[src/rtl/aes_msg_feeder_pkg.sv]
// Shared definitions for the AES byte-stream front end: byte width, default
// message capacity and the feeder state encoding.
package aes_stream_pkg;

    localparam int AES_BYTE_W     = 8;
    localparam int FEEDER_MAX_LEN = 64;

    typedef enum logic [1:0] {
        IDLE   = 2'd0,
        LOAD   = 2'd1,
        START  = 2'd2,
        STREAM = 2'd3
    } feeder_state_t;

    // A header is usable only if it carries at least one byte and fits the buffer.
    function automatic logic hdr_len_ok(input int unsigned len, input int unsigned max_len);
        return (len != 32'd0) && (len <= max_len);
    endfunction

endpackage

[src/rtl/aes_msg_feeder_if.sv]
// Header and payload handshakes plus the cipher-facing stream, bundled so the
// producer (master) and the feeder (slave) share one port list.
interface aes_msg_feeder_if
    import aes_stream_pkg::*;
#(
    parameter int LEN_W = $clog2(FEEDER_MAX_LEN + 1)
);

    logic                  hdr_valid;
    logic                  hdr_ready;
    logic [AES_BYTE_W-1:0] hdr_key;
    logic [LEN_W-1:0]      hdr_len;

    logic                  s_valid;
    logic                  s_ready;
    logic [AES_BYTE_W-1:0] s_data;

    logic                  new_message;
    logic [AES_BYTE_W-1:0] key;
    logic                  valid_in;
    logic [AES_BYTE_W-1:0] data_in;
    logic                  busy;
    logic                  err;

    modport master (
        output hdr_valid, hdr_key, hdr_len, s_valid, s_data,
        input  hdr_ready, s_ready, new_message, key, valid_in, data_in, busy, err
    );

    modport slave (
        input  hdr_valid, hdr_key, hdr_len, s_valid, s_data,
        output hdr_ready, s_ready, new_message, key, valid_in, data_in, busy, err
    );

endinterface

[src/rtl/aes_msg_feeder_msg_byte_buffer.sv]
// Message payload store: synchronous write, combinational read. Contents are
// deliberately not reset; every byte is rewritten before it is streamed.
module msg_byte_buffer
    import aes_stream_pkg::*;
#(
    parameter int DEPTH  = FEEDER_MAX_LEN,
    parameter int ADDR_W = (DEPTH > 1) ? $clog2(DEPTH) : 1
) (
    input  logic                  clk,
    input  logic                  we,
    input  logic [ADDR_W-1:0]     waddr,
    input  logic [AES_BYTE_W-1:0] wdata,
    input  logic [ADDR_W-1:0]     raddr,
    output logic [AES_BYTE_W-1:0] rdata
);

    logic [AES_BYTE_W-1:0] mem_q [DEPTH];

    // Payload write port
    always_ff @(posedge clk) begin
        if (we) begin
            mem_q[waddr] <= wdata;
        end
    end

    assign rdata = mem_q[raddr];

endmodule

[src/rtl/aes_msg_feeder.sv]
// Buffers a whole message, then emits a one-cycle start pulse followed by a
// gap-free byte burst so the cipher keystream never falls out of step.
module aes_msg_feeder
    import aes_stream_pkg::*;
#(
    parameter int MAX_LEN = FEEDER_MAX_LEN,
    parameter int LEN_W   = $clog2(MAX_LEN + 1)
) (
    input  logic            clk,
    input  logic            reset,
    aes_msg_feeder_if.slave bus
);

    localparam int ADDR_W = (MAX_LEN > 1) ? $clog2(MAX_LEN) : 1;

    feeder_state_t         state_q, state_d;
    logic [LEN_W-1:0]      wr_ptr_q, wr_ptr_d;
    logic [LEN_W-1:0]      rd_ptr_q, rd_ptr_d;
    logic [LEN_W-1:0]      len_q, len_d;
    logic [AES_BYTE_W-1:0] lkey_q, lkey_d;

    logic                  hdr_ready_q, hdr_ready_d;
    logic                  s_ready_q, s_ready_d;
    logic                  new_msg_q, new_msg_d;
    logic [AES_BYTE_W-1:0] key_q, key_d;
    logic                  valid_q, valid_d;
    logic [AES_BYTE_W-1:0] data_q, data_d;
    logic                  busy_q, busy_d;
    logic                  err_q, err_d;

    logic                  hdr_fire_s;
    logic                  s_fire_s;
    logic                  buf_we_s;
    logic [AES_BYTE_W-1:0] buf_rdata_s;

    // Ready outputs are registered, so a handshake is qualified by what the
    // producer actually saw this cycle.
    assign hdr_fire_s = bus.hdr_valid & hdr_ready_q;
    assign s_fire_s   = bus.s_valid & s_ready_q;

    msg_byte_buffer #(
        .DEPTH  (MAX_LEN),
        .ADDR_W (ADDR_W)
    ) u_buf (
        .clk   (clk),
        .we    (buf_we_s),
        .waddr (wr_ptr_q[ADDR_W-1:0]),
        .wdata (bus.s_data),
        .raddr (rd_ptr_q[ADDR_W-1:0]),
        .rdata (buf_rdata_s)
    );

    // Next-state, pointer and output-register decode
    always_comb begin
        state_d   = state_q;
        wr_ptr_d  = wr_ptr_q;
        rd_ptr_d  = rd_ptr_q;
        len_d     = len_q;
        lkey_d    = lkey_q;
        buf_we_s  = 1'b0;
        new_msg_d = 1'b0;
        key_d     = key_q;
        valid_d   = 1'b0;
        data_d    = {AES_BYTE_W{1'b0}};
        err_d     = 1'b0;

        case (state_q)
            IDLE: begin
                if (hdr_fire_s) begin
                    lkey_d   = bus.hdr_key;
                    len_d    = bus.hdr_len;
                    wr_ptr_d = {LEN_W{1'b0}};
                    rd_ptr_d = {LEN_W{1'b0}};
                    if (hdr_len_ok(32'(bus.hdr_len), 32'(MAX_LEN))) begin
                        state_d = LOAD;
                    end else begin
                        err_d = 1'b1;
                    end
                end else begin
                    state_d = IDLE;
                end
            end
            LOAD: begin
                if (s_fire_s) begin
                    buf_we_s = 1'b1;
                    wr_ptr_d = wr_ptr_q + LEN_W'(1);
                    if (wr_ptr_q == (len_q - LEN_W'(1))) begin
                        state_d   = START;
                        new_msg_d = 1'b1;
                        key_d     = lkey_q;
                    end else begin
                        state_d = LOAD;
                    end
                end else begin
                    state_d = LOAD;
                end
            end
            START: begin
                // The pulse cycle preloads byte 0 so the burst starts right after it.
                state_d  = STREAM;
                valid_d  = 1'b1;
                data_d   = buf_rdata_s;
                rd_ptr_d = rd_ptr_q + LEN_W'(1);
            end
            STREAM: begin
                if (rd_ptr_q == len_q) begin
                    state_d = IDLE;
                end else begin
                    valid_d  = 1'b1;
                    data_d   = buf_rdata_s;
                    rd_ptr_d = rd_ptr_q + LEN_W'(1);
                end
            end
            default: begin
                state_d = IDLE;
            end
        endcase

        hdr_ready_d = (state_d == IDLE);
        s_ready_d   = (state_d == LOAD);
        busy_d      = (state_d != IDLE);
    end

    // State, pointers and every externally visible output
    always_ff @(posedge clk or posedge reset) begin
        if (reset) begin
            state_q     <= IDLE;
            wr_ptr_q    <= {LEN_W{1'b0}};
            rd_ptr_q    <= {LEN_W{1'b0}};
            len_q       <= {LEN_W{1'b0}};
            lkey_q      <= {AES_BYTE_W{1'b0}};
            hdr_ready_q <= 1'b0;
            s_ready_q   <= 1'b0;
            new_msg_q   <= 1'b0;
            key_q       <= {AES_BYTE_W{1'b0}};
            valid_q     <= 1'b0;
            data_q      <= {AES_BYTE_W{1'b0}};
            busy_q      <= 1'b0;
            err_q       <= 1'b0;
        end else begin
            state_q     <= state_d;
            wr_ptr_q    <= wr_ptr_d;
            rd_ptr_q    <= rd_ptr_d;
            len_q       <= len_d;
            lkey_q      <= lkey_d;
            hdr_ready_q <= hdr_ready_d;
            s_ready_q   <= s_ready_d;
            new_msg_q   <= new_msg_d;
            key_q       <= key_d;
            valid_q     <= valid_d;
            data_q      <= data_d;
            busy_q      <= busy_d;
            err_q       <= err_d;
        end
    end

    assign bus.hdr_ready   = hdr_ready_q;
    assign bus.s_ready     = s_ready_q;
    assign bus.new_message = new_msg_q;
    assign bus.key         = key_q;
    assign bus.valid_in    = valid_q;
    assign bus.data_in     = data_q;
    assign bus.busy        = busy_q;
    assign bus.err         = err_q;

endmodule

[src/flat_wrapper.sv]
// flat-port wrapper written by rule: the top's interface ports become plain ports
module aes_msg_feeder_flat import aes_stream_pkg::*;
#(
    parameter int MAX_LEN = FEEDER_MAX_LEN,
    parameter int LEN_W   = $clog2(MAX_LEN + 1)
)
  (clk, reset, bus_hdr_valid, bus_hdr_key, bus_hdr_len, bus_s_valid, bus_s_data, bus_hdr_ready, bus_s_ready, bus_new_message, bus_key, bus_valid_in, bus_data_in, bus_busy, bus_err);
  aes_msg_feeder_if #(.LEN_W(LEN_W)) bus_i ();
  input  logic clk;
  input  logic reset;
  input wire logic [$bits(bus_i.hdr_valid)-1:0] bus_hdr_valid;
  input wire logic [$bits(bus_i.hdr_key)-1:0] bus_hdr_key;
  input wire logic [$bits(bus_i.hdr_len)-1:0] bus_hdr_len;
  input wire logic [$bits(bus_i.s_valid)-1:0] bus_s_valid;
  input wire logic [$bits(bus_i.s_data)-1:0] bus_s_data;
  output wire logic [$bits(bus_i.hdr_ready)-1:0] bus_hdr_ready;
  output wire logic [$bits(bus_i.s_ready)-1:0] bus_s_ready;
  output wire logic [$bits(bus_i.new_message)-1:0] bus_new_message;
  output wire logic [$bits(bus_i.key)-1:0] bus_key;
  output wire logic [$bits(bus_i.valid_in)-1:0] bus_valid_in;
  output wire logic [$bits(bus_i.data_in)-1:0] bus_data_in;
  output wire logic [$bits(bus_i.busy)-1:0] bus_busy;
  output wire logic [$bits(bus_i.err)-1:0] bus_err;
  assign bus_i.hdr_valid = bus_hdr_valid;
  assign bus_i.hdr_key = bus_hdr_key;
  assign bus_i.hdr_len = bus_hdr_len;
  assign bus_i.s_valid = bus_s_valid;
  assign bus_i.s_data = bus_s_data;
  assign bus_hdr_ready = bus_i.hdr_ready;
  assign bus_s_ready = bus_i.s_ready;
  assign bus_new_message = bus_i.new_message;
  assign bus_key = bus_i.key;
  assign bus_valid_in = bus_i.valid_in;
  assign bus_data_in = bus_i.data_in;
  assign bus_busy = bus_i.busy;
  assign bus_err = bus_i.err;
  aes_msg_feeder #(.MAX_LEN(MAX_LEN), .LEN_W(LEN_W)) u_core (.clk(clk), .reset(reset), .bus(bus_i));
endmodule
[config.mk]
export PLATFORM = ihp-sg13g2
export DESIGN_NAME = aes_msg_feeder_flat
export DESIGN_NICKNAME = d
export VERILOG_FILES = /design/src/rtl/aes_msg_feeder_pkg.sv /design/src/rtl/aes_msg_feeder_if.sv /design/src/rtl/aes_msg_feeder_msg_byte_buffer.sv /design/src/rtl/aes_msg_feeder.sv /design/src/flat_wrapper.sv
export SDC_FILE = /design/constraint.sdc
export NUM_CORES = 1
export LEC_CHECK = 0
export ABC_CLOCK_PERIOD_IN_PS = 4500
export BUFFER_PORTS_ARGS = -buffer_cell sg13g2_buf_2
export CAP_MARGIN = 5
export CORE_MARGIN = 20
export CORE_UTILIZATION = 55
export CTS_CLUSTER_SIZE = 4
export DETAILED_ROUTE_END_ITERATION = 7
export PLACE_DENSITY = 0.83
export RECOVER_POWER = 50
export SLEW_MARGIN = 30
export SYNTH_ARGS = -nofsm -noshare
export SYNTH_HDL_FRONTEND = slang
export SYNTH_HIERARCHICAL = 1
export SYNTH_SLANG_ARGS = --single-unit
[constraint.sdc]
create_clock -name clk -period 4.5 [get_ports clk]
set_input_delay 0.45 -clock clk [delete_from_list [all_inputs] [get_ports clk]]
set_output_delay 0.45 -clock clk [all_outputs]
set_load 0.03 [all_outputs]
## Word-level counts from Yosys, hierarchy flattened

Memories as Yosys holds them, arrays and structs flattened.
Cells that the tools add are included.
W data, S select, Z words.

- Add/subtract/negate cells: 3
- Magnitude comparators: 1
- Bitwise gates (word level): 2
- Reduce and logical (&&, ||, !) cells: 11
- Eq/ne operators: 9
- Muxes and demuxes: 25

Operators with widths:

| operator | count |
|---|---|
| $mux W7 | 3 |
| $pmux W7 S3 | 1 |
| $pmux W8 S2 | 1 |
| $add A7 B1 Y7 const B | 2 |
| $eq A7 B7 Y1 | 2 |
| $pmux W7 S2 | 1 |
| $mux W1 | 11 |
| $mux W2 | 5 |
| $reduce_and A3 Y1 | 3 |
| $mux W8 | 1 |
| $pmux W2 S4 | 1 |
| $le A7 B7 Y1 const B | 1 |
| $reduce_bool A7 Y1 | 1 |
| $sub A7 B1 Y7 const B | 1 |
| $eq A2 B1 Y1 const B | 2 |
| $eq A2 B2 Y1 const B | 2 |
| $logic_not A2 Y1 | 2 |
| $ne A2 B1 Y1 const B | 2 |
| $reduce_bool A2 Y1 | 2 |
| $reduce_bool A3 Y1 | 1 |
| $and A1 B1 Y1 | 2 |
| $ne A2 B2 Y1 const B | 1 |
| $pmux W1 S2 | 1 |
| $reduce_and A2 Y1 | 1 |
| $logic_and A1 B1 Y1 | 1 |

- Output and inout port bits: 22
- Bits of input ports: 27
- RAM bits: 512
- Memories: 1
- Register bits after elaboration: 53

Memories:

| name | words | width | rd ports | clocked after memory_dff | write ports | line | text |
|---|---|---|---|---|---|---|---|
| u_core.u_buf.mem_q | 64 | 8 | 1 | 0 | 1 | aes_msg_feeder_msg_byte_buffer.sv:17 | `logic [AES_BYTE_W-1:0] mem_q [DEPTH];` |

## Logic depth before layout (Yosys ltp)

Gate-level depths: netlist (run 1).

- Depth in word-level cells: 6
- Mapped depth: 13
- Gate-level depth less buffers: 8

## Modules after synthesis

Netlist (run 1), hierarchy kept.

Modules (own cells, without submodules):

| module | instances | cells each | area an instance (µm²) | seq. area each (µm²) |
|---|---|---|---|---|
| msg_byte_buffer | 1 | 1611 | 44897.3 | 25082.3 |
| aes_msg_feeder | 1 | 203 | 4370.9 | 2596.4 |

## Least setup slack after synthesis (run 1)

Ideal clock, no wire load.

- Kind: input-to-reg
- Start point: in bus_s_valid
- End point: mem u_core.u_buf.mem_q[14][6]
- Setup slack: 2.876 ns
- Buffers on the path: 5
- Required time: 4.382 ns
- Setup time: 0.118 ns
- Arrival time: 1.506 ns
- Stages: 12
- Path through: nand2_1 -> or2_1 -> buf_2 -> inv_1 -> buf_8 -> nor2b_2 -> buf_8 -> nand3_1 -> buf_4 -> nand2b_2 -> buf_8 -> mux2_1

- Word-level cells in the longest chain between the ends: 5

RTL lines:

| item | line | text |
|---|---|---|
| start, declared | flat_wrapper.sv:14 | `input wire logic [$bits(bus_i.s_valid)-1:0] bus_s_valid;` |
| $and A1 B1 Y1 | aes_msg_feeder.sv:39 | `assign s_fire_s = bus.s_valid & s_ready_q;` |
| $mux W1 | aes_msg_feeder.sv:84 | `if (s_fire_s) begin` |
| $mux W1 | aes_msg_feeder.sv:67 | `case (state_q)` |
| named net u_core.buf_we_s | aes_msg_feeder.sv:33 | `logic buf_we_s;` |
| $mux W1 | aes_msg_feeder_msg_byte_buffer.sv:21 | `if (we) begin` |
| $mux W1 (implied by the code) | aes_msg_feeder_msg_byte_buffer.sv:22 | `mem_q[waddr] <= wdata;` |
| end, declared | aes_msg_feeder_msg_byte_buffer.sv:17 |  |

The timed path passes the listed nets, and every way through them passes these cells.

## Worst setup path in the final report (run 1)

- Start point: reg u_core.state_q[0]
- End point: mem u_core.u_buf.mem_q[39][2]

- Word-level cells in the longest chain between the ends: 4

RTL lines:

| item | line | text |
|---|---|---|
| start, declared | aes_msg_feeder.sv:16 | `feeder_state_t state_q, state_d;` |
| start signal, assigned | aes_msg_feeder.sv:141 | `state_q <= state_d;` |
| $eq A2 B1 Y1 | aes_msg_feeder.sv:67 |  |
| $mux W1 | aes_msg_feeder.sv:67 |  |
| named net u_core.buf_we_s | aes_msg_feeder.sv:33 |  |
| $mux W1 | aes_msg_feeder_msg_byte_buffer.sv:21 |  |
| $mux W1 (implied by the code) | aes_msg_feeder_msg_byte_buffer.sv:22 |  |

The timed path passes the listed nets, and every way through them passes these cells.

==> results.md, run 1 <==
- Post-synthesis mux area share: between 30% and 40%
- Wire length after detailed routing: 98,400 um
- Number of endpoints failing setup at the final stage: 0
- Number of global-route vias before repair: 17,900
- Maximum level of the CTS H-tree: 5
- Arrival time worst endpoint: 3140 ps
- Area growth from synthesis to final layout: 23.7%
- # hold bufs at CTS: 0
- Root Buffer Master: buf_16
- Leakage power figure: 2.29 uW
- Die area: 0.115 mm2
- Number of antenna violations at the first check in global routing: 0
- Core Footprint: slightly below 0.09 mm2
- Largest driver fanout on the critical path: 8
- Fin Clk Skew: 15.3 ps
- Area after DPL: 0.0517 mm2
- IO Count: 49
- RSZ-0062 raised after global routing: no
- Predominant post-synthesis flop cell: dfrbpq_1
- Share of final-layout standard cells stronger than drive strength 1: 10.1%
- Combined global-route utilization of all metal layers: 11.0%
- Largest family of logic cells by synthesized area: multiplexers
- Worst setup EP type: register
- CTS clock-pin slew for the worst setup and hold paths: ~20 ps
- Post-placement setup slack: about 1600 ps
- Clock sink count: 565
- Mapped Area: just under 0.05 mm2
- Wire length on Metal2: around 54,000 um
- Dpl hpwl: 63,000 um
- Inserted Clock Buffers: around 190
- Number of core rows: 78
- Port Buf Inserts: 48
- Mean cell area of the mapped netlist: 27.2 um2
- Final Cell Area: 0.0609 mm2
- Number of tap instances: 0
- Inst Count DP: 2,338
- Number of hold-slack violations in the final timing report: 0
- Class of the tightest hold or removal check: in2reg
- Count of warnings emitted by yosys: 5
- Slew @ Worst Pin: 1140 ps
- Max-fanout violation count: 1
- Cells taking the most area after synthesis: dfrbpq_1, mux2_1, mux4_1, buf_4, buf_8
- DRC viols: 0
- Worst setup slack after layout: 1620 ps
- NumNets Final: between 2,000 and 3,000
- Most frequent cells in the layout: mux2_1, dfrbpq_1, tiehi
- Yosys cell types: 37
- Die W: between 300 and 400 um
- Basic-gate share of the synthesized area counting and, or, nand and nor cells: ~5%
- Violated checks: fanout limit
- Wire length on Metal3: 41,000 um
- Compound-Gate Fraction of Synth Area: just over 1%
- Total iterations of the first detailed-routing run: 5
- Critical path type: reg2reg
- Max capacitance violation total: 0
- Cell type with the highest aggregate area in the netlist: dfrbpq_1
- Status: finished, violations left
- Hold WS: 251 ps
- Parity-gate share of the synthesized area counting xor and xnor cells: less than 1%
- Routed length on Metal4: 3610 um
- Routed wire per std cell: approximately 39 um
- Portion of synthesized cell area occupied by the leading cell type: 56.2%
- Number of buffers inserted by post-CTS setup repair: 0
- Internal reg-to-reg setup slack: 1620 ps
- CP startpoint kind: register
- Global-route wire length before repair: 147,000 um
- Post_cts resized: 0
- Synthesized netlist cell count: 1,814
- Drt initial violations: 1,123
- Diodes inserted: 0
- Post-layout min period: around 2900 ps
- Largest net degree at the start of global routing: 17
- Part of the Yosys area used for sequential elements: a little under three fifths
- Count of state elements after synthesis: 565
- Starting Density: about 56%
- Overall die height: 339 um
- Skew-Pair Late Insertion Delay: 400 ps
- Total via count after detailed routing: 16,800
- Final ANT Viol Nets: 0
- Worst slew margin relative to its limit: 54.4%
- Final standard cell count with taps included and fillers excluded: roughly 2,500
- Overflow after GRT: 0
- Most common library cell in the layout ignoring fill and taps: mux2_1
- Fmax: roughly 0.35 GHz
- Gpl congestion: 0.515
- Final Max Tran Viols: 0
- Deepest clock path buffer count: 4
- Final worst-path cycle share: 64.0%
- Crit path required time: about 4800 ps
- Peak supply drop: about 3 mV
- Post-detailed-route via-to-cell ratio: approximately 6.6
- Accumulated negative setup slack: 0 ps
- Power density of the placed cells: 319 mW/mm2
- Clock tree from TritonCTS: done
## synth_stat cells, types with 7 or more instances
cell type	instances
mux4_1	134
o21ai_1	34
buf_4	73
dfrbpq_1	565
buf_2	22
inv_1	9
nand3_1	21
nor2_2	8
nor4_1	9
xnor2_1	7
mux2_1	567
buf_16	11
nor2b_1	12
nor3_1	14
nand4_1	8
buf_8	29
and2_1	15
buf_1	63
nand2_1	29
nor2_1	89
or2_1	14
nand2b_1	21
a21o_1	9
xor2_1	11
## layer usage
layer   part of all wire, %  global-route usage (%)  up-vias
Metal2                   55                    28.9     8228
Metal4                  3.7                   0.220        5
Metal1                    -                       -     8106
Metal5                0.026                       0        -
Metal3                   42                    16.3      500
## cell families after synthesis
family,after synthesis
compound gates,51
other cells,1
flops,565
xor+xnor,18
mux,703
simple gates,267
buf+inv,209
## registers in the layout, indices dropped and copies added (netlist names)
register,cells
u_core/bus.s_ready,1
u_core/len_q,7
u_core/bus.busy,1
u_core/rd_ptr_q,7
u_core/bus.err,1
u_core/bus.valid_in,1
u_core/bus.data_in,8
u_core/lkey_q,8
u_core/bus.hdr_ready,1
u_core/u_buf/mem_q,512
u_core/bus.new_message,1
u_core/wr_ptr_q,7
u_core/bus.key,8
u_core/state_q,2
## stage by stage
step,utilization (%),total power (uW)
2_1_floorplan,-,10000
3_3_place_gp,58.6,10400
3_5_place_dp,58.6,10500
4_1_cts,69.2,19400
5_1_grt,69.1,19900
6_report,69.1,19400
## where the power goes
part	internal [uW]	switching (uW)
registers	8440	500
clock network	6600	2260
logic	956	677
total	16000	3440
## area by class of cell
| class | count | area, um2 |
|---|---|---|
| Clock buffer | 205 | 9300 |
| Tie cell | 512 | 3720 |
| Clock inverter | 2 | 12.7 |
| Timing Repair Buffer | 211 | 1580 |
| Inverter | 11 | 63.5 |
| Fill cell | 3267 | 27200 |
| Multi-Input combinational cell | 1039 | 18600 |
| Sequential cell | 565 | 27700 |
## final timing paths
kind | from | endpoint | cells past startpoint
setup reg to reg | u_core/state_q[0] | u_core/u_buf/mem_q[39][2] | 6
setup / recovery | u_core/state_q[0] | u_core/u_buf/mem_q[39][2] | 6
max in group asynchronous | reset | u_core/state_q[1] | 5
hold / removal | bus_hdr_key[1] | u_core/lkey_q[1] | 2
hold reg to reg | u_core/lkey_q[7] | u_core/bus.key[7] | 1
min in group asynchronous | reset | u_core/bus.key[7] | 2
## critical path: stages (launching register included)
cell and delay [ps]:
dfrbpq_1 230, nand2_1 170, or2_1 210, inv_1 120
nand4_1 940, nor2_1 780, mux2_1 300
(Power assumes the default switching activity.)
==> inputs of run 2 (changes only) <==
--- a/config.mk
+++ b/config.mk
@@ -5,7 +5,7 @@
 export SDC_FILE = /design/constraint.sdc
 export NUM_CORES = 1
 export LEC_CHECK = 0
-export ABC_CLOCK_PERIOD_IN_PS = 4500
+export ABC_CLOCK_PERIOD_IN_PS = 2700
 export BUFFER_PORTS_ARGS = -buffer_cell sg13g2_buf_2
 export CAP_MARGIN = 5
 export CORE_MARGIN = 20
==> constraint.sdc (replaced) <==
create_clock -name clk -period 2.7 [get_ports clk]
set_input_delay 0.27 -clock clk [delete_from_list [all_inputs] [get_ports clk]]
set_output_delay 0.27 -clock clk [all_outputs]
set_load 0.03 [all_outputs]
==> results.md, run 2 (synthesized netlist as in run 1, its figures left out) <==
- Critical path type: reg2reg
- Final Cell Area: 0.0616 mm2 (+1.0%)
- Number of tap instances: 0 (unchanged)
- Number of buffers inserted by post-CTS setup repair: 0 (unchanged)
- IO Count: 49 (unchanged)
- Area growth from synthesis to final layout: 24.9%
- Overflow after GRT: 0 (unchanged)
- Skew-Pair Late Insertion Delay: 390 ps (about the same)
- Core Footprint: 0.0882 mm2 (unchanged)
- Final ANT Viol Nets: 0 (unchanged)
- Die area: 0.115 mm2 (unchanged)
- Fmax: 0.439 GHz (+27%)
- Inserted Clock Buffers: 191 (unchanged)
- Diodes inserted: 0 (unchanged)
- Largest net degree at the start of global routing: 17 (unchanged)
- Crit path required time: 2970 ps (-1790 ps)
- Power density of the placed cells: 526 mW/mm2 (+65%)
- Combined global-route utilization of all metal layers: 11.3% (+0.23 points)
- Max capacitance violation total: 0 (unchanged)
- Wire length after detailed routing: 101,000 um (+2.5%)
- Number of hold-slack violations in the final timing report: 0 (unchanged)
- Die W: 339 um (unchanged)
- Clock sink count: 565 (unchanged)
- Slew @ Worst Pin: 735 ps (-409 ps)
- Accumulated negative setup slack: 0 ps (unchanged)
- Slowest stage delay, CP: 430 ps (-510 ps)
- Post-placement setup slack: 606 ps (-982 ps)
- Worst setup EP type: register
- Deepest clock path buffer count: 4 (unchanged)
- # hold bufs at CTS: 0 (unchanged)
- Port Buf Inserts: 48 (unchanged)
- Total iterations of the first detailed-routing run: 5 (unchanged)
- Gpl congestion: 0.523 (+1.6%)
- Area after DPL: 0.0523 mm2 (+1.2%)
- Starting Density: 55.9% (unchanged)
- Clock tree from TritonCTS: done
- CP startpoint kind: register
- Final worst-path cycle share: 84.3% (+20 points)
- Overall power consumption: 32,400 uW (+66%)
- Fin Clk Skew: 10.5 ps (-4.79 ps)
- Post_cts resized: 0 (unchanged)
- Number of global-route vias before repair: 18,400 (+2.9%)
- Largest driver fanout on the critical path: 8 (unchanged)
- Root Buffer Master: buf_16
- Arrival time worst endpoint: 2540 ps (-600 ps)
- Largest register FFs: 512 (unchanged)
- Number of endpoints failing setup at the final stage: 0 (unchanged)
- Number of antenna violations at the first check in global routing: 0 (unchanged)
- CTS clock-pin slew for the worst setup and hold paths: 20 ps (about the same)
- Worst slew margin relative to its limit: 70.7% (+16 points)
- Routed wire per std cell: 38.5 um (-0.38%)
- Class of the tightest hold or removal check: in2reg
- Worst path slowest cell: nand2_1
- Status: finished, violations left
- Total via count after detailed routing: 17,000 (+1.1%)
- NumNets Final: 2,632 (+2.9%)
- Dpl hpwl: 66,100 um (+4.9%)
- Leakage power figure: 2.27 uW (-1.2%)
- Most frequent cells in the layout: mux2_1, dfrbpq_1, tiehi
- Post-detailed-route via-to-cell ratio: 6.50 (-1.8%)
- Number of core rows: 78 (unchanged)
- Final core occ: 69.8% (+0.69 points)
- Violated checks: fanout limit
- DRC viols: 0 (unchanged)
- Final Max Tran Viols: 0 (unchanged)
- Register bank with the most flops: u_core/u_buf/mem_q
- Peak supply drop: 12.0 mV (+300%)
- Overall die height: 339 um (unchanged)
- Drt initial violations: 1,051 (-6.4%)
- Most frequent cell on the critical path: nand2_1
- Share of final-layout standard cells stronger than drive strength 1: 10.6% (+0.48 points)
- Maximum level of the CTS H-tree: 5 (unchanged)
- Post-layout min period: 2280 ps (-604 ps)
- Crit-path cells: nand2_1, or2_1, inv_1, nor2b_1, nand2_1, nor2_1, buf_1, mux2_1
- Max-fanout violation count: 1 (unchanged)
- Worst setup slack after layout: 423 ps (-1200 ps)
- Most common library cell in the layout ignoring fill and taps: mux2_1
- RSZ-0062 raised after global routing: no
- Global-route wire length before repair: 150,000 um (+2.1%)
==> run 2: per-stage QoR <==
step / hold slack (ps) / std cells
CTS: 24.1 / 2619
global placement: 304 / 2412
floorplan: 298 / 2325
detailed placement: 306 / 2412
finish: 80.1 / 2619
global route: 33.3 / 2619
==> run 2: per-layer routing <==
| layer | GRT usage, % | wire length [um] |
|---|---|---|
| Metal2 | 28.3 | 54300 |
| Metal4 | 0.970 | 4470 |
| Metal3 | 17.0 | 42200 |
| Metal5 | 0 | 20 |
==> run 2: critical path, delay by kind of cell, from the launching register on <==
kind	cells	cell delay (ps)
simple gates	5	1270
mux	1	230
flops	1	230
buf+inv	2	430
==> run 2: final cells by class <==
type / count / area [um2]
sequential: 565 / 27700
fill: 3233 / 26600
multi-input combinational: 1039 / 18600
clock buffer: 205 / 9300
tie: 512 / 3720
timing repair buffer: 285 / 2180
inverter: 11 / 63.5
clock inverter: 2 / 12.7
==> run 2: path summary, 6_finish.rpt <==
kind | from | end | slack (ps) | depth (start not counted)
max in group asynchronous | reset | u_core/len_q[6] | 1640 | 5
min | bus_hdr_key[2] | u_core/lkey_q[2] | 80 | 2
max reg2reg | u_core/state_q[0] | u_core/u_buf/mem_q[26][7] | 420 | 8
min in group asynchronous | reset | u_core/bus.key[6] | 230 | 2
max | u_core/state_q[0] | u_core/u_buf/mem_q[26][7] | 420 | 8
min reg2reg | u_core/bus.key[1] | u_core/bus.key[1] | 310 | 1
==> run 2: where the power goes <==
part / total, uW / switching, uW / internal (uW)
Combinational: 2730 / 1130 / 1600
Sequential: 14900 / 802 / 14100
Clock: 14800 / 3760 / 11000
==> inputs of run 3 (changes only) <==
--- a/config.mk
+++ b/config.mk
@@ -5,14 +5,15 @@
 export SDC_FILE = /design/constraint.sdc
 export NUM_CORES = 1
 export LEC_CHECK = 0
-export ABC_CLOCK_PERIOD_IN_PS = 2700
+export ABC_AREA = 1
+export ABC_CLOCK_PERIOD_IN_PS = 2000
 export BUFFER_PORTS_ARGS = -buffer_cell sg13g2_buf_2
 export CAP_MARGIN = 5
 export CORE_MARGIN = 20
 export CORE_UTILIZATION = 55
 export CTS_CLUSTER_SIZE = 4
 export DETAILED_ROUTE_END_ITERATION = 7
-export PLACE_DENSITY = 0.83
+export PLACE_DENSITY = 0.86
 export RECOVER_POWER = 50
 export SLEW_MARGIN = 30
 export SYNTH_ARGS = -nofsm -noshare
==> constraint.sdc (replaced) <==
create_clock -name clk -period 2 [get_ports clk]
set_input_delay 0.2 -clock clk [delete_from_list [all_inputs] [get_ports clk]]
set_output_delay 0.2 -clock clk [all_outputs]
set_load 0.03 [all_outputs]
==> results.md, run 3 <==
- Status: finished, violations left
- Violated checks: fanout limit
- Deepest clock path buffer count: 4 (unchanged)
- Wire length after detailed routing: 122,000 um (+21%)
- Final worst-path cycle share: 94.7% (+10 points)
- Global-route wire length before repair: 184,000 um (+22%)
- Number of tap instances: 0 (unchanged)
- Cell type with the highest aggregate area in the netlist: dfrbpq_1
- Predominant post-synthesis flop cell: dfrbpq_1
- IO Count: 49 (unchanged)
- Crit path required time: 2260 ps (-710 ps)
- Crit-path leading delay family: simple AND/OR/NAND/NOR gates
- NumNets Final: 4,328 (+64%)
- Most frequently used cell type in the post-synthesis netlist: nand2_1
- Peak supply drop: 26.6 mV (+120%)
- Post-detailed-route via-to-cell ratio: 6.18 (-5.0%)
- Synth cell count leaders: nand2_1, dfrbpq_1, o21ai_1, nand3_1, nand2_2
- Portion of synthesized cell area occupied by the leading cell type: 51.3% (-4.9 points)
- Total iterations of the first detailed-routing run: 6 (+1)
- Hold_sp: bus_hdr_len[2]
- Worst slew margin relative to its limit: 86.6% (+16 points)
- Fin Clk Skew: 30.6 ps (+20.0 ps)
- Leakage power figure: 2.51 uW (+11%)
- Total of fill cells in the finished design: 4,094 (+27%)
- Overflow after GRT: 0 (unchanged)
- Cells taking the most area after synthesis: dfrbpq_1, nand2_1, o21ai_1, nand3_1, buf_8
- Final standard cell count with taps included and fillers excluded: 4,315 (+65%)
- DRC viols: 0 (unchanged)
- Clock sink count: 565 (unchanged)
- Number of endpoints failing setup at the final stage: 0 (unchanged)
- Most frequent cells in the layout: nand2_1, dfrbpq_1, o21ai_1
- Max capacitance violation total: 0 (unchanged)
- Root Buffer Master: buf_16
- Most common library cell in the layout ignoring fill and taps: nand2_1
- Area growth from synthesis to final layout: 22.2%
- Crit-path cells: nor2_1, nand2_1, inv_1, nand2_2, nor3_1, buf_1, nand2_1, buf_1, o21ai_1
- Diodes inserted: 0 (unchanged)
- Power density of the placed cells: 542 mW/mm2 (+3.0%)
- Inst Count DP: 4,094 (+70%)
- Mean cell area of the mapped netlist: 16.0 um2 (-41%)
- Critical path type: reg2reg
- Share of final-layout standard cells stronger than drive strength 1: 10.9% (+0.29 points)
- Post-layout min period: 1890 ps (-383 ps)
- Worst path slowest cell: buf_1
- Accumulated negative setup slack: 0 ps (unchanged)
- Core Footprint: 0.0970 mm2 (+10%)
- Drt initial violations: 2,285 (+120%)
- Number of hold-slack violations in the final timing report: 0 (unchanged)
- Port Buf Inserts: 48 (unchanged)
- CTS clock-pin slew for the worst setup and hold paths: 20 ps (about the same)
- Combined global-route utilization of all metal layers: 12.4% (+1.1 points)
- Fmax: 0.528 GHz (+20%)
- Total via count after detailed routing: 26,700 (+57%)
- Worst Path Buf+Inv: 3 (+1)
- Synthesized netlist cell count: 3,368 (+86%)
- RSZ-0062 raised after global routing: no
- Arrival time worst endpoint: 2160 ps (-380 ps)
- Worst flop-to-flop path startpoint: u_core/state_q[1]
- Die area: 0.125 mm2 (+8.4%)
- Inserted Clock Buffers: 191 (unchanged)
- Final Max Tran Viols: 0 (unchanged)
- Register bank with the most flops: u_core/u_buf/mem_q
- Class of the tightest hold or removal check: in2reg
- CP startpoint kind: register
- Part of the Yosys area used for sequential elements: 51.3% (-4.9 points)
- Count of warnings emitted by yosys: 5 (unchanged)
- Max-fanout violation count: 1 (unchanged)
- Source of the critical timing path: u_core/state_q[1]
- Overall die height: 353 um (+4.1%)
- Largest driver fanout on the critical path: 7 (-1)
- Die W: 353 um (+4.1%)
- Number of core rows: 82 (+5.1%)
- Starting Density: 55.6% (-0.23 points)
- Maximum level of the CTS H-tree: 5 (unchanged)
- Number of antenna violations at the first check in global routing: 0 (unchanged)
- Dpl hpwl: 79,000 um (+20%)
- Largest register FFs: 512 (unchanged)
- Worst setup EP type: register
- Final ANT Viol Nets: 0 (unchanged)
- Number of global-route vias before repair: 25,500 (+39%)
- Slowest stage delay, CP: 310 ps (-120 ps)
- Slew @ Worst Pin: 337 ps (-398 ps)
- Count of state elements after synthesis: 565 (unchanged)
- Yosys cell types: 34 (-8.1%)
- Largest net degree at the start of global routing: 17 (unchanged)
- Routed wire per std cell: 28.2 um (-27%)
- Clock tree from TritonCTS: done
- Mapped Area: 0.0540 mm2 (+9.6%)
- Number of buffers inserted by post-CTS setup repair: 0 (unchanged)
- Gpl congestion: 0.516 (-1.3%)
- Skew-Pair Late Insertion Delay: 420 ps (+30 ps)
## run 3: cell type report
class	count	area [um2]	share of cell area (%)
clock buffer	205	9300	14.1
tie	512	3720	5.63
sequential	565	27700	42.0
clock inverter	2	12.7	0.0192
multi-input combinational	2328	20000	30.3
timing repair buffer	552	4460	6.76
inverter	151	853	1.29
## run 3: worst paths after layout
path | endpoint | slack, ps | depth (start not counted)
max in group asynchronous | u_core/bus.data_in[4] | 1200 | 4
setup reg to reg | u_core/u_buf/mem_q[3][0] | 110 | 9
hold reg to reg | u_core/u_buf/mem_q[34][4] | 280 | 2
hold / removal | u_core/len_q[2] | 40 | 3
setup / recovery | u_core/u_buf/mem_q[3][0] | 110 | 9
min in group asynchronous | u_core/bus.key[5] | 160 | 2
## run 3: layer usage
layer   wire [um]  track usage (%)  vias up
Metal2      58200             30.4    12200
Metal5        227                0        -
Metal1          -                -    12800
Metal3      51000             18.8     1638
Metal4      12300             1.82       33
## run 3: repair_timing
| action | in CTS | in global routing |
|---|---|---|
| endpoints found under the setup margin | 0 | 1 |
| hold buffers | 12 | 2 |
| hold endpoints to repair | 12 | 2 |
| gates resized for setup | 0 | 1 |
## run 3: cells by family (layout without fill, tap and decap cells)
family,Yosys count,in the layout,share of synthesized area [%]
compound gates,642,642,10.8
xor+xnor,17,17,0.457
buf+inv,474,910,11.7
flops,565,565,51.3
mux,9,9,0.306
other cells,1,512,0.0134
simple gates,1660,1660,25.4
## run 3: report_power, final
part / internal, uW / switching, uW
clock network: 14800 / 5180
registers: 15300 / 0
logic: 75.9 / 327
## run 3: worst register-to-register path, stage by stage, from the launching register on
cell,delay (ps)
dfrbpq_1,250
nor2_1,110
nand2_1,90
inv_1,100
nand2_2,100
nor3_1,200
buf_1,310
nand2_1,300
buf_1,190
o21ai_1,110
## run 3: per-stage QoR
stage | total power, uW | instance area (um2) | hold slack (ps) | util (%) | setup slack (ps)
3_5_place_dp | 15800 | 56500 | 279 | 58.3 | 144
5_1_grt | 36300 | 66000 | 3.45 | 68.0 | 27.1
2_1_floorplan | 15600 | 57700 | 264 | - | 664
4_1_cts | 35700 | 66100 | 1.57 | 68.1 | 135
6_report | 35700 | 66000 | 44.1 | 68.0 | 105
3_3_place_gp | 15800 | 56500 | 274 | 58.3 | 181
